The PDK used here is IHP SG13G2 with a modified .lib file: the timing, capacitance and power values were changed, while the .lef, .gds and wire RC files are unchanged. All results below are for the modified .lib, and differ from what the original PDK gives.

`src/rtl/ram_sp_param.sv`:
```
// Parametrised single-port synchronous RAM with a clear engine.
// Width and depth are configurable, the value returned on a write is
// selectable (old word or new data), and an optional output register
// adds one cycle of read latency. After reset (optionally) and on clr_i
// the whole array is overwritten with INIT_VALUE, one word per cycle,
// while busy_o is high and all requests are ignored.
//
// Handshake: an access is accepted on a rising edge where req_i=1, the
// block is not clearing and clr_i=0. Every accepted access (read or
// write) produces exactly one rvalid_o pulse, 1 cycle later (OUT_REG=0)
// or 2 cycles later (OUT_REG=1), in acceptance order. There is no
// back-pressure: one access per cycle is always accepted when ready.
// err_o is only ever high together with rvalid_o.
module ram_sp_param #(
    parameter int                DATA_W         = 8,
    parameter int                DEPTH          = 32,
    parameter int                ADDR_W         = $clog2(DEPTH),
    parameter int                WRITE_MODE     = 0,
    parameter int                OUT_REG        = 0,
    parameter int                CLEAR_ON_RESET = 1,
    parameter logic [DATA_W-1:0] INIT_VALUE     = '0
) (
    input  logic              clk_i,
    input  logic              rst_i,
    input  logic              req_i,
    input  logic              wen_i,
    input  logic [ADDR_W-1:0] addr_i,
    input  logic [DATA_W-1:0] din_i,
    input  logic              clr_i,
    output logic [DATA_W-1:0] dout_o,
    output logic              rvalid_o,
    output logic              err_o,
    output logic              busy_o,
    output logic              dbg_state_o
);

    typedef enum logic {
        ST_READY = 1'b0,
        ST_CLEAR = 1'b1
    } state_t;

    localparam logic [ADDR_W-1:0] LAST_ADDR = ADDR_W'(DEPTH - 1);
    localparam int unsigned       DEPTH_U   = DEPTH;

    logic [DATA_W-1:0] mem [DEPTH];

    state_t            state;
    state_t            state_nxt;
    logic [ADDR_W-1:0] clr_addr;
    logic [ADDR_W-1:0] clr_addr_nxt;
    logic              clear_we;
    logic              accept;
    logic              in_range;
    logic [DATA_W-1:0] rd_word;
    logic [DATA_W-1:0] ret_word;

    // Stage-1 return registers (the only stage when OUT_REG=0).
    logic              s1_valid;
    logic              s1_err;
    logic [DATA_W-1:0] s1_data;

    // FSM state and clear-address register.
    always_ff @(posedge clk_i or posedge rst_i) begin
        if (rst_i) begin
            state    <= (CLEAR_ON_RESET != 0) ? ST_CLEAR : ST_READY;
            clr_addr <= '0;
        end else begin
            state    <= state_nxt;
            clr_addr <= clr_addr_nxt;
        end
    end

    // Next-state logic: sweep the array while clearing, otherwise accept
    // accesses; clr_i wins over req_i and drops that access.
    always_comb begin
        state_nxt    = state;
        clr_addr_nxt = clr_addr;
        clear_we     = 1'b0;
        accept       = 1'b0;
        case (state)
            ST_CLEAR: begin
                clear_we = 1'b1;
                if (clr_addr == LAST_ADDR) begin
                    state_nxt = ST_READY;
                end else begin
                    clr_addr_nxt = clr_addr + ADDR_W'(1);
                end
            end
            default: begin
                if (clr_i) begin
                    state_nxt    = ST_CLEAR;
                    clr_addr_nxt = '0;
                end else if (req_i) begin
                    accept = 1'b1;
                end
            end
        endcase
    end

    // Address decode and the word returned for the access being accepted.
    // Out-of-range addresses never touch the array and return zero.
    always_comb begin
        in_range = (32'(addr_i) < DEPTH_U);
        rd_word  = '0;
        if (in_range) begin
            rd_word = mem[addr_i];
        end
        ret_word = rd_word;
        if (wen_i && (WRITE_MODE != 0) && in_range) begin
            ret_word = din_i;
        end
    end

    // Array write port: the clear sweep or an accepted in-range write.
    always_ff @(posedge clk_i) begin
        if (clear_we) begin
            mem[clr_addr] <= INIT_VALUE;
        end else if (accept && wen_i && in_range) begin
            mem[addr_i] <= din_i;
        end
    end

    // First return stage; data holds between accepted accesses.
    always_ff @(posedge clk_i or posedge rst_i) begin
        if (rst_i) begin
            s1_valid <= 1'b0;
            s1_err   <= 1'b0;
            s1_data  <= '0;
        end else begin
            s1_valid <= accept;
            s1_err   <= accept && !in_range;
            if (accept) begin
                s1_data <= ret_word;
            end
        end
    end

    generate
        if (OUT_REG != 0) begin : g_out_reg
            logic              s2_valid;
            logic              s2_err;
            logic [DATA_W-1:0] s2_data;

            // Optional output stage: delays stage 1 by one cycle.
            always_ff @(posedge clk_i or posedge rst_i) begin
                if (rst_i) begin
                    s2_valid <= 1'b0;
                    s2_err   <= 1'b0;
                    s2_data  <= '0;
                end else begin
                    s2_valid <= s1_valid;
                    s2_err   <= s1_err;
                    if (s1_valid) begin
                        s2_data <= s1_data;
                    end
                end
            end

            assign dout_o   = s2_data;
            assign rvalid_o = s2_valid;
            assign err_o    = s2_err;
        end else begin : g_no_out_reg
            assign dout_o   = s1_data;
            assign rvalid_o = s1_valid;
            assign err_o    = s1_err;
        end
    endgenerate

    assign busy_o      = (state == ST_CLEAR);
    assign dbg_state_o = state;

endmodule

```
`config.mk`:
```
export PLATFORM = ihp-sg13g2
export DESIGN_NAME = ram_sp_param
export DESIGN_NICKNAME = d
export VERILOG_FILES = /design/src/rtl/ram_sp_param.sv
export SDC_FILE = /design/constraint.sdc
export NUM_CORES = 1
export LEC_CHECK = 0
export BUFFER_PORTS_ARGS = -buffer_cell sg13g2_buf_2
export CAP_MARGIN = 20
export CORE_UTILIZATION = 62
export CTS_CLUSTER_SIZE = 4
export DETAILED_ROUTE_END_ITERATION = 12
export GPL_ROUTABILITY_DRIVEN = 0
export GPL_TIMING_DRIVEN = 0
export LIB_FILES = /design/modified/sg13g2_stdcell_typ_1p20V_25C.lib
export PLACE_DENSITY_LB_ADDON = 0.05
export SLEW_MARGIN = 20
export SYNTH_ARGS = -nofsm -noshare
export SYNTH_HDL_FRONTEND = slang
export SYNTH_SLANG_ARGS = --single-unit
```
`constraint.sdc`:
```
create_clock -name clk_i -period 1.2 [get_ports clk_i]
set_input_delay 0.06 -clock clk_i [delete_from_list [all_inputs] [get_ports clk_i]]
set_output_delay 0.06 -clock clk_i [all_outputs]
set_load 0.05 [all_outputs]
```
`ihp-sg13g2_excerpts/config.mk`:
```
# Some lines of ihp-sg13g2/config.mk
# The design's config.mk overrides what is set with ?=.
export DONT_USE_CELLS += \
sg13g2_lgcp_1 \
sg13g2_sighold \
sg13g2_slgcp_1 \
sg13g2_dfrbp_2
export CORE_MARGIN ?= 17.5
export PLACE_DENSITY ?= 0.65
export MIN_ROUTING_LAYER    ?= Metal2
export MAX_ROUTING_LAYER    ?= Metal5
```
`ihp-sg13g2_excerpts/tech.lef`:
```
# Some lines of ihp-sg13g2/lef/sg13g2_tech.lef
LAYER Metal2
  TYPE ROUTING ;
  DIRECTION VERTICAL ;
  PITCH 0.48 ;
  WIDTH 0.20 ;
END Metal2
LAYER Metal3
  TYPE ROUTING ;
  DIRECTION HORIZONTAL ;
  PITCH 0.42 ;
  WIDTH 0.20 ;
END Metal3
LAYER Metal4
  TYPE ROUTING ;
  DIRECTION VERTICAL ;
  PITCH 0.48 ;
  WIDTH 0.20 ;
END Metal4
LAYER Metal5
  TYPE ROUTING ;
  DIRECTION HORIZONTAL ;
  PITCH 0.42 ;
  WIDTH 0.20 ;
END Metal5
# Some lines of ihp-sg13g2/lef/sg13g2_stdcell.lef
SITE CoreSite
  CLASS CORE ;
  SIZE 0.48 BY 3.78 ;
END CoreSite
```
`ihp-sg13g2_excerpts/setRC.tcl`:
```
# Some lines of ihp-sg13g2/setRC.tcl
# kohm/um and pF/um, for estimates until the routed wires are extracted.
set_layer_rc -layer Metal2 -resistance 2.53519E-03 -capacitance 1.69121E-04
set_layer_rc -layer Metal3 -resistance 1.54329E-03 -capacitance 1.82832E-04
set_layer_rc -layer Metal4 -resistance 6.31424E-04 -capacitance 1.66454E-04
set_layer_rc -layer Metal5 -resistance 6.84051E-04 -capacitance 8.57431E-05
set_wire_rc -signal -resistance 2.07259E-03 -capacitance 1.73072E-04
set_wire_rc -clock -resistance 2.48603E-03 -capacitance 1.44812E-04
```
`ihp-sg13g2_excerpts/modified/cells.lib`:
```
/* Modified .lib (not the original IHP SG13G2 values) */
/* An excerpt, not the whole library; the values are the modified ones that the flow read. Cells:
   for some kinds of gate, the type with the most total area after synthesis of the first run. It
   also covers part of the worst setup path after layout of the first run. Delay tables are given
   for some arcs of that path, cut to the rows and columns near its slews and loads. The other
   tables are samples, cut to their first index points. Everything else is left out. */
/* /design/modified/sg13g2_stdcell_typ_1p20V_25C.lib (modified) */
library (sg13g2_stdcell_typ_1p20V_25C) {
  delay_model : table_lookup;
  capacitive_load_unit (1,pf);
  leakage_power_unit : "1pW";
  time_unit : "1ns";
  voltage_unit : "1V";
  nom_voltage : 1.2;
  power_lut_template (POWER_7x7ds1) {
    variable_1 : input_transition_time;
    variable_2 : total_output_net_capacitance;
  }
  lu_table_template (TIMING_DELAY_7x7ds1) {
    variable_1 : input_net_transition;
    variable_2 : total_output_net_capacitance;
  }
  power_lut_template (passive_POWER_7x1ds1) {
    variable_1 : input_transition_time;
  }
  cell (sg13g2_a21o_1) {
    area : 12.7008;
    cell_leakage_power : 93.3946;
    pin (X) {
      direction : "output";
      function : "((A1*A2)+B1)";
      timing () {
        related_pin : "A1";
        timing_sense : positive_unate;
        timing_type : combinational;
        cell_rise (TIMING_DELAY_7x7ds1) {
          index_1 ("0.0186, 0.0966, 0.174");
          index_2 ("0.001, 0.0234");
          values ( \
            "0.0436151, 0.0817884", \
            "0.0629872, 0.101228", \
            "0.0767162, 0.115563" \
          );
        }
      }
    }
    pin (A1) {
      direction : "input";
      capacitance : 0.00230994;
    }
    pin (A2) {
      direction : "input";
      capacitance : 0.00238624;
    }
    pin (B1) {
      direction : "input";
      capacitance : 0.00223689;
    }
  }
  cell (sg13g2_and2_1) {
    area : 9.072;
    cell_leakage_power : 107.336;
    pin (X) {
      direction : "output";
      function : "(A*B)";
      timing () {
        related_pin : "B";
        timing_sense : positive_unate;
        timing_type : combinational;
        cell_rise (TIMING_DELAY_7x7ds1) {
          index_1 ("0.0186, 0.0966, 0.174");
          index_2 ("0.001, 0.0234, 0.039");
          values ( \
            "0.0396841, 0.0782359, 0.102646", \
            "0.0569979, 0.0959918, 0.120434", \
            "0.0688016, 0.108466, 0.13294" \
          );
        }
      }
    }
    pin (A) {
      direction : "input";
      capacitance : 0.0022883;
    }
    pin (B) {
      direction : "input";
      capacitance : 0.00228251;
    }
  }
  cell (sg13g2_buf_1) {
    area : 7.2576;
    pin (X) {
      direction : "output";
      function : "A";
      timing () {
        related_pin : "A";
        timing_sense : positive_unate;
        timing_type : combinational;
        cell_rise (TIMING_DELAY_7x7ds1) {
          index_1 ("0.0186, 0.0966");
          index_2 ("0.039, 0.0648, 0.108");
          values ( \
            "0.127113, 0.184655, 0.280775", \
            "0.1543, 0.211752, 0.308019" \
          );
        }
      }
    }
    pin (A) {
      direction : "input";
      capacitance : 0.00221812;
    }
  }
  cell (sg13g2_buf_2) {
    area : 9.072;
    cell_leakage_power : 165.206;
    pin (X) {
      direction : "output";
      function : "A";
    }
    pin (A) {
      direction : "input";
      capacitance : 0.00256687;
    }
  }
  cell (sg13g2_dfrbpq_1) {
    area : 48.9888;
    cell_leakage_power : 530.937;
    pin (Q) {
      direction : "output";
      function : "IQ";
      timing () {
        related_pin : "CLK";
        timing_sense : non_unate;
        timing_type : rising_edge;
        cell_rise (TIMING_DELAY_7x7ds1) {
          index_1 ("0.0186, 0.0966");
          index_2 ("0.001, 0.0234, 0.039");
          values ( \
            "0.156312, 0.221556, 0.264872", \
            "0.193883, 0.259702, 0.303134" \
          );
        }
      }
    }
    pin (CLK) {
      direction : "input";
      capacitance : 0.00207726;
      internal_power () {
        rise_power (passive_POWER_7x1ds1) {
          index_1 ("0.0186, 0.0966");
          values ( \
            "0.0111573, 0.0107671" \
          );
        }
      }
    }
    pin (D) {
      direction : "input";
      capacitance : 0.00106471;
    }
    pin (RESET_B) {
      direction : "input";
      capacitance : 0.00381499;
    }
    ff (IQ,IQN) {
      clear : "RESET_B'";
      clocked_on : "CLK";
      next_state : "D";
    }
  }
  cell (sg13g2_inv_1) {
    area : 5.4432;
    cell_leakage_power : 59.223;
    pin (Y) {
      direction : "output";
      function : "!(A)";
      timing () {
        related_pin : "A";
        timing_sense : negative_unate;
        timing_type : combinational;
        cell_rise (TIMING_DELAY_7x7ds1) {
          index_1 ("0.0186, 0.0966");
          index_2 ("0.001, 0.0234, 0.039");
          values ( \
            "0.0131614, 0.054334, 0.0820077", \
            "0.0254934, 0.0815226, 0.110299" \
          );
        }
      }
    }
    pin (A) {
      direction : "input";
      capacitance : 0.00255203;
    }
  }
  cell (sg13g2_mux2_1) {
    area : 18.144;
    cell_leakage_power : 189.681;
    pin (X) {
      direction : "output";
      function : "(!S*A0)+(S*A1)";
      timing () {
        related_pin : "A0";
        timing_sense : positive_unate;
        timing_type : combinational;
        cell_rise (TIMING_DELAY_7x7ds1) {
          index_1 ("0.174, 0.3294, 0.6408");
          index_2 ("0.001, 0.0234");
          values ( \
            "0.0750777, 0.113972", \
            "0.0939592, 0.13363", \
            "0.120118, 0.163159" \
          );
        }
      }
      internal_power () {
        related_pin : "S";
        rise_power (POWER_7x7ds1) {
          index_1 ("0.0186, 0.0966, 0.174");
          index_2 ("0.001, 0.0234");
          values ( \
            "0.00753372, 0.00784962", \
            "0.00745791, 0.00775779", \
            "0.00743201, 0.00767313" \
          );
        }
      }
    }
    pin (A0) {
      direction : "input";
      capacitance : 0.00297519;
    }
    pin (A1) {
      direction : "input";
      capacitance : 0.00308653;
    }
    pin (S) {
      direction : "input";
      capacitance : 0.00540383;
    }
  }
  cell (sg13g2_nand2b_1) {
    area : 9.072;
    cell_leakage_power : 123.473;
    pin (Y) {
      direction : "output";
      function : "!(!A_N*B)";
      timing () {
        related_pin : "A_N";
        timing_sense : positive_unate;
        timing_type : combinational;
        cell_rise (TIMING_DELAY_7x7ds1) {
          index_1 ("0.0186, 0.0966, 0.174");
          index_2 ("0.001, 0.0234");
          values ( \
            "0.0312539, 0.0705378", \
            "0.0512647, 0.090891", \
            "0.063885, 0.103874" \
          );
        }
      }
      internal_power () {
        related_pin : "B";
        rise_power (POWER_7x7ds1) {
          index_1 ("0.0186, 0.0966");
          index_2 ("0.001, 0.0234");
          values ( \
            "0.00175189, 0.00188318", \
            "0.00162783, 0.00177008" \
          );
        }
      }
    }
    pin (A_N) {
      direction : "input";
      capacitance : 0.00170406;
    }
    pin (B) {
      direction : "input";
      capacitance : 0.00229928;
    }
  }
  cell (sg13g2_nor2_1) {
    area : 7.2576;
    cell_leakage_power : 94.5328;
    pin (Y) {
      direction : "output";
      function : "!(A+B)";
    }
    pin (A) {
      direction : "input";
      capacitance : 0.0031319;
    }
    pin (B) {
      direction : "input";
      capacitance : 0.00300663;
    }
  }
  cell (sg13g2_nor2b_2) {
    area : 12.7008;
    pin (Y) {
      direction : "output";
      function : "!(A+!B_N)";
      timing () {
        related_pin : "B_N";
        timing_sense : positive_unate;
        timing_type : combinational;
        cell_rise (TIMING_DELAY_7x7ds1) {
          index_1 ("0.0186, 0.0966");
          index_2 ("0.001, 0.0468");
          values ( \
            "0.0738439, 0.201143", \
            "0.109589, 0.236999" \
          );
        }
      }
    }
    pin (A) {
      direction : "input";
      capacitance : 0.0058418;
    }
    pin (B_N) {
      direction : "input";
      capacitance : 0.00276088;
    }
  }
  cell (sg13g2_o21ai_1) {
    area : 9.072;
    cell_leakage_power : 74.7176;
    pin (Y) {
      direction : "output";
      function : "!((A1+A2)*B1)";
      timing () {
        related_pin : "A1";
        timing_sense : negative_unate;
        timing_type : combinational;
        cell_rise (TIMING_DELAY_7x7ds1) {
          index_1 ("0.0186, 0.0966, 0.174");
          index_2 ("0.001, 0.0234, 0.039");
          values ( \
            "0.0481259, 0.161011, 0.238308", \
            "0.0686508, 0.184343, 0.261844", \
            "0.0819965, 0.204311, 0.282095" \
          );
        }
      }
    }
    pin (A1) {
      direction : "input";
      capacitance : 0.00330412;
    }
    pin (A2) {
      direction : "input";
      capacitance : 0.00327379;
    }
    pin (B1) {
      direction : "input";
      capacitance : 0.00314544;
    }
  }
  cell (sg13g2_or3_1) {
    area : 12.7008;
    cell_leakage_power : 135.335;
    pin (X) {
      direction : "output";
      function : "(A+B+C)";
      timing () {
        related_pin : "A";
        timing_sense : positive_unate;
        timing_type : combinational;
        cell_rise (TIMING_DELAY_7x7ds1) {
          index_1 ("0.0186, 0.0966");
          index_2 ("0.001, 0.0234, 0.039");
          values ( \
            "0.0406705, 0.0832841, 0.110821", \
            "0.0664285, 0.109291, 0.136803" \
          );
        }
      }
    }
    pin (A) {
      direction : "input";
      capacitance : 0.00277583;
    }
    pin (B) {
      direction : "input";
      capacitance : 0.00270456;
    }
    pin (C) {
      direction : "input";
      capacitance : 0.0025713;
    }
  }
  cell (sg13g2_tiehi) {
    area : 7.2576;
    cell_leakage_power : 47.0335;
    pin (L_HI) {
      direction : "output";
      function : "1";
    }
  }
}
```
Results with the modified .lib:
Word-level counts from Yosys, hierarchy flattened
Memory sizes are Yosys's and may differ from the RTL's. A register that Yosys moved wholly into a read port is not among the register bits.
Index checks and enable logic that the tools add are counted.
{ "word_totals": {"word_cells": 29, "n_memories": 1, "ram_bits": 256, "out_inout_bits": 12, "inputBits": 18, "ff_bits": 7} }
{ "memory_table": {"columns": ["memory", "depth", "word_bits", "rd", "rd_ports_with_merged_regs", "wr", "line", "text"], "rows": [
  ["mem", 32, 8, 1, 1, 1, "45", "logic [DATA_W-1:0] mem [DEPTH];"]
]} }
{ "classes": {"add_sub_neg": 1, "eq_ne": 2, "muxes": 18, "n_reduce_logical": 4} }
{ "ops": {"columns": ["operator", "n"], "rows": [
  ["$mux 5", 4],
  ["$mux 1", 13],
  ["$mux 8", 1],
  ["$reduce_or 8->1", 1],
  ["$add 5x1->5 const B", 1],
  ["$eq 5x5->1 const B", 1],
  ["$ne 2x2->1 const B", 1],
  ["$reduce_and 2->1", 1],
  ["$reduce_bool 2->1", 1],
  ["$logic_and 1x1->1", 1]
]} }

Longest topological paths before layout
Gate-level depths: netlist of the first run.
{ "logic_depth": {"word_depth": 9, "mapped_depth": 9, "ltp_nobuf": 5} }

Least setup slack after synthesis of the first run
OpenSTA, ideal clock, no wires.
{ "synth_timing": {"path_type": "register to register", "startpoint": "register state, in the netlist busy_o", "endpoint": "memory mem[12][7]", "synth_period_minus_slack_ps": 859, "arrival_time_ps": 742, "required_ps": 1083, "stages_incl_launch_ff": 9, "setup_slack_ps": 341, "path_buffers": 3, "setup_ps": 117, "path_cell_list": "dfrbpq_1 nor2b_2 nand3_1 buf_4 buf_8 or3_1 a21oi_1 buf_8 mux2_1"} }
{ "synth_via": {"elab_chain_len": 7, "elab_cells_between_ends": 12, "classes_between": "mux: 10; reduce/logical: 2"} }
{ "synth_rtl": {"columns": ["element", "line", "text"], "rows": [
  ["start: declaration", "47", "state_t state;"],
  ["start signal: assignment", "65", "state <= (CLEAR_ON_RESET != 0) ? ST_CLEAR : ST_READY;"],
  ["start signal: assignment", "68", "state <= state_nxt;"],
  ["$mux 1", "80", "case (state)"],
  ["$logic_and 1x1->1", "118", "end else if (accept && wen_i && in_range) begin"],
  ["$mux 1", "118", null],
  ["$mux 1", "116", "if (clear_we) begin"],
  ["$mux 1 (not written as such)", "119", "mem[addr_i] <= din_i;"],
  ["$reduce_or 8->1 (no source line)", null, null],
  ["$mux 8 (no source line), or another cell as far along", null, null],
  ["end: declaration", "45", null]
]} }
Parallel ways exist; a longest one is shown, timed or not.

Worst setup path after layout of the first run
{ "layout_timing": {"startpoint": "register state, in the netlist busy_o", "endpoint": "memory mem[22][0]"} }
The elaborated chain is that of the path after synthesis.

Use of the excerpt's cells after synthesis of the first run
{ "synth_cell_usage": {"columns": ["cell", "n", "area_um2"], "rows": [
  ["dfrbpq_1", 271, 13276.0],
  ["mux2_1", 266, 4826.3],
  ["nand2b_1", 97, 880.0],
  ["o21ai_1", 93, 843.7],
  ["buf_2", 60, 544.3],
  ["a21o_1", 13, 165.1],
  ["nor2_1", 17, 123.4],
  ["and2_1", 12, 108.9],
  ["or3_1", 8, 101.6],
  ["buf_1", 13, 94.3],
  ["inv_1", 5, 27.2],
  ["nor2b_2", 2, 25.4],
  ["tiehi", 1, 7.3],
  ["other types (17)", 175, 3490.8],
  ["total", 1033, 24514.3]
]} }

Cell delays on the worst setup path of the routed design of the first run
Extracted parasitics: loads include the wires, and delays are computed at the effective capacitance, not at the whole load.
{ "layout_launch": {"path_type": "register to register", "launch_clock_arrival_ns": 0.2949} }
{ "layout_arcs": {"columns": ["cell", "arc", "edges", "wire_delay_in_ns", "input_transition_ns", "fanout", "load_cap_pF", "arc_delay_ns", "out_arrival_ns"], "rows": [
  ["dfrbpq_1", "CLK -> Q", "rise -> rise", 0.0000, 0.0144, 4, 0.0170, 0.2008, 0.4957],
  ["nor2b_2", "B_N -> Y", "rise -> rise", 0.0002, 0.0770, 3, 0.0115, 0.1298, 0.6257],
  ["and3_1", "C -> X", "rise -> rise", 0.0001, 0.0603, 1, 0.0050, 0.0738, 0.6996],
  ["buf_4", "A -> X", "rise -> rise", 0.0000, 0.0217, 3, 0.0388, 0.0820, 0.7817],
  ["buf_4", "A -> X", "rise -> rise", 0.0005, 0.0428, 8, 0.0491, 0.0982, 0.8804],
  ["and2_1", "B -> X", "rise -> rise", 0.0004, 0.0511, 1, 0.0036, 0.0514, 0.9322],
  ["buf_2", "A -> X", "rise -> rise", 0.0000, 0.0162, 5, 0.0214, 0.0688, 1.0011],
  ["buf_2", "A -> X", "rise -> rise", 0.0002, 0.0426, 3, 0.0151, 0.0714, 1.0727],
  ["buf_1", "A -> X", "rise -> rise", 0.0001, 0.0334, 8, 0.0568, 0.1710, 1.2438],
  ["mux2_1", "A0 -> X", "rise -> rise", 0.0021, 0.1887, 1, 0.0029, 0.0802, 1.3261]
]} }
{ "layout_path_end": {"arrival_time_ns": 1.3261, "required_ns": 1.3805, "setup_slack_ns": 0.0544} }

Results with the modified .lib:
==> summary.md, run 1 <==
| Metric | Value |
|---|---|
| Status | finished, violations left |
| Failing checks | fanout limit |
| PD cells | 1070 mW/mm^2 |
| Final net count | 1490 |
| Sink Count | 271 |
| Sequential share of power | 39.8% |
| Library cells used by synthesis | 30 |
| Area after DPL | 0.02705 sq mm |
| Fin crit period | 1.146 ns |
| Worst path bufs/invs | 5 |
| Die height | 233.8 microns |
| Syn Area/Cell | 23.73 sq um |
| Syn Inst Count | 1033 |
| Post-DRT Antenna Nets | 0 |
| Synth area leaders | dfrbpq_1, mux2_1, mux4_1 |
| Clock Latency Late Sink | 0.30 ns |
| Die span in x | 233.8 microns |
| Period utilization | 95.46% |
| Initial antenna violation count | 0 |
| Internal | 27.99 mW |
| Post-CTS Setup Inserts | 0 |
| N_taps | 0 |
| Initial core utilization | 62.91% |
| Cell type with the largest total area after synthesis | dfrbpq_1 |
| Max Cap Violations | 0 |
| RSZ-0062 raised after global routing | false |
| Total wire length | 53760 microns |
| Synth Cell Area | 0.02451 sq mm |
| DR WL Metal4 | 3394 microns |
| WP data required | 1.38 ns |
| Max-fanout violation count | 1 |
| Yosys warning count | 1 |
| Die ar. | 0.05468 sq mm |
| Global route total overflow | 0 |
| Yosys top cell area share | 54.16% |
| CTS Buf Count | 85 |
| Final Hold Fails | 0 |
| First-pass GRT wire length | 77880 microns |
| GRT Total Usage | 12.98% |
| Min-delay worst type | input port to register |
| Register-to-Register Path Depth | 9 |
| Worst Tran Pin Value | 0.4479 ns |
| WL per Instance | 36.25 microns |
| Comb power frac | 11.3% |
| I/O Buffers | 22 |
| Clock network power share | 48.9% |
| Worst hold slack | 0.02845 ns |
| Max Freq | 872.9 MHz |
| Vias | 9308 |
| Pwr Total | 33.87 mW |
| Yosys reg bits | 271 |
| DPL Wire Length | 37910 microns |
| Startpoint Class | register |
| DR iter-0 viols | 609 |
| Vias in the first global route | 9672 |
| Critical path's top delay family | buffers and inverters |
| Placeable Area | 0.03897 sq mm |
| Layout Area Growth over Synthesis | 29.17% |
| Post-Layout Inst Area | 0.03166 sq mm |
| Clk slew on worst S/H paths | 0.01 ns |
| Largest net degree at the start of global routing | 17 |
| CP Cell Sequence | nor2b_2 > and3_1 > buf_4 > buf_4 > and2_1 > buf_2 > buf_2 > buf_1 > mux2_1 |
| Final Setup Violations | 0 |
| Via density | 6.276 |
| Psw | 5.879 mW |
| CTS tree | built |
| Hold depth | 4 |
| Crit Path Category | register to register |
| Pleak | 665.6 nW |
| Antenna fix cells | 0 |
| # fillers | 1269 |
| Multi-input logic area | 0.009687 sq mm |
| Critical path arrival | 1.33 ns |
| Crit path largest cell delay | 0.20 ns |
| Critical path depth | 9 |
| Max IR drop VDD | 0.01748 V |
| Routed wl Metal3 | 22590 microns |
| Skew final | 0.01287 ns |
| Sequential area share after synthesis | 54.16% |
| # DRC | 0 |
| Inst Count DP | 1377 |
| Pre-antenna DRT Iters | 4 |
| Share of layout cells above drive strength 1 | 16.86% |
| Row cnt | 52 |
| Clock root cell | buf_8 |
| Max H-tree Level | 4 |
| CP endpoint kind | register |
| Max Slew Vio Count | 0 |
| Ports | 30 |
| Switching Share | 17.36% |
| DRT Metal2 WL | 27720 microns |
| CP max FO | 8 |
| Slew headroom | 82.14% |
| Post-route setup TNS | 0 ns |
| Worst-case clock buffer depth | 3 |
| Cell Count, Final, Fillers Out | 1483 |
| Highest-delay cell along the critical path | dfrbpq_1 |
| Reg area | 0.01328 sq mm |
-- Yosys cell counts, drive strengths merged --
library cell	instances
and2	12
or3	8
nand3	17
nor4	1
nor2b	5
or4	3
tiehi	1
nand2	18
mux4	50
inv	6
a21oi	17
or2	4
buf	120
nor3	4
a221oi	2
nand3b	4
dfrbpq	271
and3	1
a21o	13
o21ai	93
nor2	17
a22oi	2
nand2b	97
tielo	1
mux2	266
-- metal layers --
| metal | vias up | part of all wire, % | global-route usage, % |
|---|---|---|---|
| Metal4 | 4 | 6.3 | 1.899 |
| Metal5 | - | 0.089 | 0 |
| Metal1 | 4575 | - | - |
| Metal3 | 289 | 42 | 19.53 |
| Metal2 | 4440 | 52 | 31.98 |
-- sequential cells by signal, indices dropped and copies added, names as in the netlist --
name,cells
busy_o,1
clr_addr,5
dout_o,8
mem,256
rvalid_o,1
-- repair_timing --
| action | CTS | global route |
|---|---|---|
| hold buffers | 7 | 1 |
| endpoints found under the hold margin | 18 | 2 |
| setup endpoints to repair | 141 | 123 |
| gates resized for setup | 17 | 15 |
-- cell usage in the layout, fill, tap and decap left out, drive strengths merged, types with 5 or more instances in the layout --
cell type    synthesis  routed
o21ai               93      93
or3                  8       8
a21oi               17      17
and2                12      12
buf                120     307
dlygate4sd3          0       8
mux4                50      50
a21o                13      13
nor2b                5       5
nand2b              97      97
nand2               18      18
nor2                17      17
mux2               266     266
dfrbpq             271     271
nand3               17      17
tiehi                1     256
inv                  6       6
-- worst min-delay path: cells and delay by family --
kind,cells,cell delay (ns)
buf+inv,2,0.13
mux,1,0.06
simple gates,1,0.03
-- area by class of cell --
cell class,instances,area share [%]
sequential,271,41.93
multi-input combinational,634,30.59
clock buffer,98,13.85
tie,257,5.890
buffer,120,4.744
timing repair buffer,97,2.888
inverter,6,0.1089
-- power by group through the flow --
stage | sequential (mW) | combinational [mW] | clock [mW]
after floorplan | 13.6 | 2.60 | 0
after global placement | 13.5 | 3.58 | 0
after detailed placement | 13.5 | 3.71 | 0
after CTS | 13.5 | 3.77 | 16.6
after global routing | 13.5 | 4.07 | 17.0
final | 13.5 | 3.82 | 16.6
-- path summary, 6_finish.rpt --
path | from | end | slack (ns)
setup / recovery | busy_o | mem[22][0] | 0.05
hold / removal | din_i[3] | mem[15][3] | 0.03
setup reg to reg | busy_o | mem[22][0] | 0.05
hold reg to reg | mem[1][3] | mem[1][3] | 0.26
max in group asynchronous | rst_i | dout_o[0] | 0.91
min in group asynchronous | rst_i | dout_o[7] | 0.25
-- metrics by stage --
stage               utilization (%)  setup WS (ns)
floorplan                         -         0.3412
global placement              68.17         0.1773
detailed placement            69.42        -0.3541
CTS                           81.05       0.002990
global route                  81.26      0.0006222
finish                        81.26        0.05445
-- logic make-up (layout without fill, tap and decap cells) --
logic type	after synthesis	after routing	share of synthesized area, %
buffers and inverters	126	321	6.269
AND/OR/NAND/NOR	191	191	7.105
multiplexers	316	316	27.46
other	2	257	0.05921
flip-flops	271	271	54.16
AO/OA/AOI/OAI	127	127	4.951
No activity file was read; power rests on OpenSTA's default activity.
==> run 2, diff against run 1 <==
ABC_AREA = 1   (was not set)
Results with the modified .lib:
==> summary.md, run 2 <==
| Metric | Value |
|---|---|
| Status | finished, violations left (unchanged) |
| Failing checks | fanout limit, setup timing (was fanout limit) |
| Final worst setup slack | -0.01135 ns (was 0.05445 ns) |
| Setup slack, reg-to-reg | 0.09 ns (was 0.05 ns) |
| CP max FO | 8 (unchanged) |
| Vias | 16000 (was 9308) |
| CTS Buf Count | 85 (unchanged) |
| Yosys top cell area share | 49.69% (was 54.16%) |
| RR Endpoint | mem[18][7] (was mem[22][0]) |
| Hold path endpoint | mem[15][0] (was mem[15][3]) |
| First-pass GRT wire length | 124900 microns (was 77880 microns) |
| RSZ-0062 raised after global routing | false (unchanged) |
| RR Startpoint | busy_o (unchanged) |
| Reg area | 0.01328 sq mm (about the same) |
| Row cnt | 54 (was 52) |
| Skew final | 0.01964 ns (was 0.01287 ns) |
| Startpoint Class | input port (was register) |
| DPL Wire Length | 63560 microns (was 37910 microns) |
| DR iter-0 viols | 1970 (was 609) |
| Worst Tran Pin Value | 0.3514 ns (was 0.4479 ns) |
| Yosys warning count | 1 (unchanged) |
| # fillers | 1460 (was 1269) |
| Min-delay worst type | input port to register (unchanged) |
| WP data required | 1.39 ns (was 1.38 ns) |
| Commonest cells after routing, fill and taps aside | nand2_1, nand3_1, dfrbpq_1, tiehi, a21oi_1 (was dfrbpq_1, mux2_1, tiehi, nand2b_1, buf_16) |
| Vias in the first global route | 14960 (was 9672) |
| Sink Count | 271 (unchanged) |
| # DRC | 0 (unchanged) |
| Sequential share of power | 35.7% (was 39.8%) |
| Die span in x | 242.6 microns (was 233.8 microns) |
| Max IR drop VDD | 0.04161 V (was 0.01748 V) |
| Post-DRT Antenna Nets | 0 (unchanged) |
| Ports | 30 (unchanged) |
| Max Slew Vio Count | 0 (unchanged) |
| Placeable Area | 0.04223 sq mm (was 0.03897 sq mm) |
| Psw | 8.836 mW (was 5.879 mW) |
| Slew headroom | 85.98% (was 82.14%) |
| Commonest cells in the netlist | nand2_1, nand3_1, dfrbpq_1 (was dfrbpq_1, mux2_1, nand2b_1) |
| Sequential area share after synthesis | 49.69% (was 54.16%) |
| N_taps | 0 (unchanged) |
| Syn Inst Count | 1852 (was 1033) |
| Register-to-Register Path Depth | 16 (was 9) |
| Worst Min Path Start | addr_i[3] (was din_i[3]) |
| Synth Cell Area | 0.02672 sq mm (was 0.02451 sq mm) |
| Pwr Total | 39.17 mW (was 33.87 mW) |
| Most common cell after layout, fill and taps aside | nand2_1 (was dfrbpq_1) |
| Crit Path Category | input port to register (was register to register) |
| Cell Count, Final, Fillers Out | 2392 (was 1483) |
| CTS tree | built (unchanged) |
| Clk slew on worst S/H paths | 0.02 ns (was 0.01 ns) |
| Multi-input logic area | 0.01121 sq mm (was 0.009687 sq mm) |
| Largest register FFs | 256 (unchanged) |
| Dominant cell by count in the synthesized netlist | nand2_1 (was dfrbpq_1) |
| Critical path arrival | 1.40 ns (was 1.33 ns) |
| GRT Total Usage | 19.65% (was 12.98%) |
| Clock root cell | buf_8 (unchanged) |
| Final net count | 2399 (was 1490) |
| Initial core utilization | 63.27% (was 62.91%) |
| Pre-antenna DRT Iters | 6 (was 4) |
| Switching Share | 22.56% (was 17.36%) |
| Share of layout cells above drive strength 1 | 15.51% (was 16.86%) |
| Antenna fix cells | 0 (unchanged) |
| Worst-case clock buffer depth | 3 (unchanged) |
| CP endpoint kind | register (unchanged) |
| Pleak | 669.7 nW (was 665.6 nW) |
| Final Hold Fails | 0 (unchanged) |
| Syn Area/Cell | 14.43 sq um (was 23.73 sq um) |
| Clock network power share | 42.7% (was 48.9%) |
| Cell type with the largest total area after synthesis | dfrbpq_1 (unchanged) |
| Synth area leaders | dfrbpq_1, nand2_1, nand3_1 (was dfrbpq_1, mux2_1, mux4_1) |
| Fin crit period | 1.211 ns (was 1.146 ns) |
| I/O Buffers | 24 (was 22) |
| WL per Instance | 36.80 microns (was 36.25 microns) |
| Internal | 30.33 mW (was 27.99 mW) |
| Comb power frac | 21.6% (was 11.3%) |
| Global route total overflow | 0 (unchanged) |
| PD cells | 1094 mW/mm^2 (was 1070 mW/mm^2) |
| Library cells used by synthesis | 22 (was 30) |
| Die ar. | 0.05885 sq mm (was 0.05468 sq mm) |
| Yosys reg bits | 271 (unchanged) |
| Max-fanout violation count | 1 (unchanged) |
| Hold depth | 7 (was 4) |
| Layout Area Growth over Synthesis | 34.00% (was 29.17%) |
| Die height | 242.6 microns (was 233.8 microns) |
| Max H-tree Level | 4 (unchanged) |
| Inst Count DP | 2277 (was 1377) |
| Initial antenna violation count | 0 (unchanged) |
| Max Freq | 825.5 MHz (was 872.9 MHz) |
| Largest Register | mem (unchanged) |
| Final core occ | 84.78% (was 81.26%) |
| Period utilization | 100.9% (was 95.46%) |
| Largest net degree at the start of global routing | 17 (unchanged) |
| Clock Latency Late Sink | 0.32 ns (was 0.30 ns) |
| Final Setup Violations | 2 (was 0) |
| Via density | 6.689 (was 6.276) |
| Max Cap Violations | 0 (unchanged) |
| Total wire length | 88020 microns (was 53760 microns) |
| Most used flip-flop cell after synthesis | dfrbpq_1 (unchanged) |
run 2: worst max path at each step:
stage	slack (ns)	from	end	cells past startpoint
4_1_cts	0.0009	busy_o	mem[24][4]	18
5_1_grt	0.008	addr_i[0]	dout_o[2]	12
2_1_floorplan	0.31	busy_o	mem[24][0]	17
3_3_place_gp	0.07	busy_o	mem[6][4]	15
3_5_place_dp	-0.50	busy_o	mem[5][0]	21
6_report	-0.01	addr_i[0]	dout_o[2]	12
run 2: logic make-up after synthesis:
| kind of cell | share of synthesized area [%] |
|---|---|
| compound gates | 7.857 |
| other cells | 0.05433 |
| mux | 0.3396 |
| flops | 49.69 |
| simple gates | 33.73 |
| buf+inv | 8.326 |
run 2: area by class of cell:
| class | count | area share [%] |
|---|---|---|
| Tie cell | 257 | 5.210 |
| Buffer | 137 | 4.926 |
| Clock buffer | 98 | 12.25 |
| Multi-Input combinational cell | 1359 | 31.30 |
| Timing Repair Buffer | 190 | 7.699 |
| Sequential cell | 271 | 37.09 |
| Inverter | 80 | 1.526 |
run 2: timing repair:
item | 4_1_cts | 5_1_grt
setup buffers | 4 | 5
hold buffers | 10 | 1
pin swaps | 13 | 4
resized for setup | 220 | 13
endpoints found under the hold margin | 24 | 1
setup endpoints to repair | 256 | 241
run 2: layer usage:
layer	wire, microns	vias to the layer above	global-route usage [%]
Metal3	35230	1607	28.73
Metal1	-	7041	-
Metal5	1916	-	0.6660
Metal4	16270	167	6.924
Metal2	34610	7185	44.53
run 2: power groups by stage:
stage               Sequential (mW)  Clock [mW]  Combinational [mW]
finish                         14.0        16.7                8.45
global placement               14.0           0                5.35
global route                   14.0        17.1                8.71
floorplan                      14.1           0                3.45
CTS                            13.9        16.6                7.91
detailed placement             14.0           0                6.13
run 2: critical path, stage by stage:
cell,delay (ns)
buf_2,0.05
buf_1,0.11
buf_2,0.12
buf_1,0.29
buf_1,0.18
buf_1,0.23
nand3_1,0.12
a21oi_1,0.06
a21oi_1,0.06
nand2_1,0.03
nand2_1,0.05
nand2_1,0.03
run 2: through the flow:
step | setup WS [ns] | cell area [sq um] | setup TNS, ns | hold WS [ns]
6_report | -0.01135 | 35800 | -0.01496 | 0.06257
5_1_grt | 0.007866 | 35800 | 0 | 0.02556
4_1_cts | 0.0008746 | 35680 | 0 | 0.005613
3_5_place_dp | -0.5001 | 29850 | -114.07 | 0.1853
3_3_place_gp | 0.06781 | 28790 | 0 | 0.1800
2_1_floorplan | 0.3128 | 28570 | 0 | 0.1183
==> run 3, diff against run 2 <==
GPL_TIMING_DRIVEN = not set   (was 0)
SLEW_MARGIN = not set   (was 20)
Results with the modified .lib:
==> summary.md, run 3 (synthesized netlist as in run 2, its figures left out) <==
| Metric | Value |
|---|---|
| Max IR drop VDD | 0.03934 V (was 0.04161 V) |
| CP endpoint kind | register (unchanged) |
| Clock Latency Late Sink | 0.30 ns (was 0.32 ns) |
| Final Hold Fails | 0 (unchanged) |
| RSZ-0062 raised after global routing | false (unchanged) |
| CP max FO | 8 (unchanged) |
| CTS Buf Count | 85 (unchanged) |
| GRT Total Usage | 13.56% (was 19.65%) |
| Via density | 5.856 (was 6.689) |
| Fin crit period | 1.087 ns (was 1.211 ns) |
| DRT Metal2 WL | 31220 microns (was 34610 microns) |
| Initial antenna violation count | 0 (unchanged) |
| Worst Tran Pin Value | 0.2205 ns (was 0.3514 ns) |
| GRT busiest layer | Metal2 (unchanged) |
| Die height | 242.6 microns (unchanged) |
| WL per Instance | 25.61 microns (was 36.80 microns) |
| Largest net degree at the start of global routing | 17 (unchanged) |
| Grt Metal4 use | 0.7125% (was 6.924%) |
| Skew final | 0.006110 ns (was 0.01964 ns) |
| Period utilization | 90.58% (was 100.9%) |
| Max Freq | 920.0 MHz (was 825.5 MHz) |
| Most common cell after layout, fill and taps aside | nand2_1 (unchanged) |
| Routing usage on Metal3 | 20.19% (was 28.73%) |
| Total wire length | 60060 microns (was 88020 microns) |
| CTS tree | built (unchanged) |
| Clock root cell | buf_8 (unchanged) |
| Post-Layout Inst Area | 0.03367 sq mm (was 0.03580 sq mm) |
| Startpoint Class | register (was input port) |
| Max Cap Violations | 0 (unchanged) |
| Critical path arrival | 1.27 ns (was 1.40 ns) |
| Worst hold slack | 0.01609 ns (was 0.06257 ns) |
| Sink Count | 271 (unchanged) |
| Ports | 30 (unchanged) |
| Failing checks | fanout limit (was fanout limit, setup timing) |
| # DRC | 0 (unchanged) |
| Max H-tree Level | 4 (unchanged) |
| N_taps | 0 (unchanged) |
| Row cnt | 54 (unchanged) |
| Largest register FFs | 256 (unchanged) |
| Initial core utilization | 63.27% (unchanged) |
| Routed wl Metal3 | 24980 microns (was 35230 microns) |
| I/O Buffers | 28 (was 24) |
| WP data required | 1.38 ns (was 1.39 ns) |
| Max-fanout violation count | 1 (unchanged) |
| Metal2 Use GR | 34.92% (was 44.53%) |
| Crit Path Category | register to register (was input port to register) |
| DR WL Metal4 | 3824 microns (was 16270 microns) |
| Largest Register | mem (unchanged) |
| Vias | 13732 (was 16000) |
| First-pass GRT wire length | 92460 microns (was 124900 microns) |
| Commonest cells after routing, fill and taps aside | nand2_1, nand3_1, dfrbpq_1, tiehi, buf_1 (was nand2_1, nand3_1, dfrbpq_1, tiehi, a21oi_1) |
| Post-DRT Antenna Nets | 0 (unchanged) |
| Status | finished, violations left (unchanged) |
| Slew headroom | 91.21% (was 85.98%) |
| Post-route setup TNS | 0 ns (was -0.01496 ns) |
| Min-delay worst type | input port to register (unchanged) |
| Layout Area Growth over Synthesis | 26.01% (was 34.00%) |
| Vias in the first global route | 13408 (was 14960) |
| Die ar. | 0.05885 sq mm (unchanged) |
| Antenna fix cells | 0 (unchanged) |
| Final net count | 2352 (was 2399) |
| Pre-antenna DRT Iters | 7 (was 6) |
| DPL Wire Length | 43090 microns (was 63560 microns) |
| Area after DPL | 0.02918 sq mm (was 0.02985 sq mm) |
| PD cells | 1047 mW/mm^2 (was 1094 mW/mm^2) |
| Pleak | 684.9 nW (was 669.7 nW) |
| Clk slew on worst S/H paths | 0.02 ns (about the same) |
| Share of layout cells above drive strength 1 | 10.11% (was 15.51%) |
| Placeable Area | 0.04223 sq mm (unchanged) |
| # fillers | 1758 (was 1460) |
| Global route total overflow | 0 (unchanged) |
| Final Setup Violations | 0 (was 2) |
| Max Slew Vio Count | 0 (unchanged) |
| DR iter-0 viols | 935 (was 1970) |
| Die span in x | 242.6 microns (unchanged) |
| Worst-case clock buffer depth | 3 (unchanged) |
-- run 3: changes by cell type in the layout (fill, tap and decap cells not counted), moves of 5 or more --
cell           before  now
dlygate4sd3_1      11    6
buf_1             115  201
buf_2              96   58
inv_4              13    8
inv_1              57   62
buf_16            115   96
buf_8              58   13
buf_4              30    4
-- run 3: per-stage QoR --
| stage | total power [mW] | util, % | worst slack, ns | std cells |
|---|---|---|---|---|
| finish | 35.26 | 79.72 | 0.1131 | 2345 |
| detailed placement | 18.57 | 69.09 | 0.1028 | 2241 |
| global placement | 18.45 | 69.09 | 0.1338 | 2241 |
| global route | 36.25 | 79.72 | 0.02852 | 2345 |
| floorplan | 17.50 | - | 0.3128 | 2107 |
| CTS | 35.18 | 79.67 | 0.06567 | 2344 |
-- run 3: worst max-delay path, stage by stage, from the launching register on --
cell and delay [ns]:
dfrbpq_2 0.20, nand2_2 0.03, inv_2 0.02, nand2_2 0.05, inv_8 0.02, nand2_2 0.06
inv_8 0.02, buf_2 0.10, nand2_2 0.03, nand2_2 0.02, nand3_1 0.08, inv_4 0.04
buf_1 0.13, nand2_2 0.10, nand2_1 0.03, nand2_1 0.03
-- run 3: cell type report --
| class | count | area, sq um | share of cell area (%) |
|---|---|---|---|
| Clock buffer | 98 | 4385 | 13.03 |
| Inverter | 80 | 518.9 | 1.541 |
| Multi-Input combinational cell | 1359 | 11200 | 33.27 |
| Sequential cell | 271 | 13280 | 39.44 |
| Tie cell | 257 | 1865 | 5.540 |
| Timing Repair Buffer | 280 | 2417 | 7.179 |
-- run 3: report_power, final --
group / internal (mW) / switching [mW] / total, mW
clock network: 12.9 / 3.65 / 16.6
logic: 1.49 / 3.27 / 4.77
registers: 13.6 / 0.319 / 13.9
total: 28.0 / 7.24 / 35.3
-- run 3: final timing paths --
path                            start  slack (ns)  cells after the start          end
max                            busy_o        0.11                     15   mem[10][7]
min                          din_i[3]        0.02                      5   mem[10][3]
max reg2reg                    busy_o        0.11                     15   mem[10][7]
min reg2reg                mem[18][0]        0.24                      2   mem[18][0]
max in group asynchronous       rst_i        0.95                      3  clr_addr[2]
min in group asynchronous       rst_i        0.04                      2    dout_o[7]
-- run 3: timing repair --
| item | CTS | global route |
|---|---|---|
| setup endpoints to repair | 0 | 9 |
| endpoints found under the hold margin | 13 | 1 |
| gates resized for setup | 0 | 4 |
| hold buffers | 5 | 1 |
| setup buffers | 0 | 0 |
-- run 3: metal layers --
metal,vias to the layer above,share of wire (%)
Metal1,6948,-
Metal2,6215,52
Metal3,563,42
Metal4,6,6.4
Metal5,-,0.048
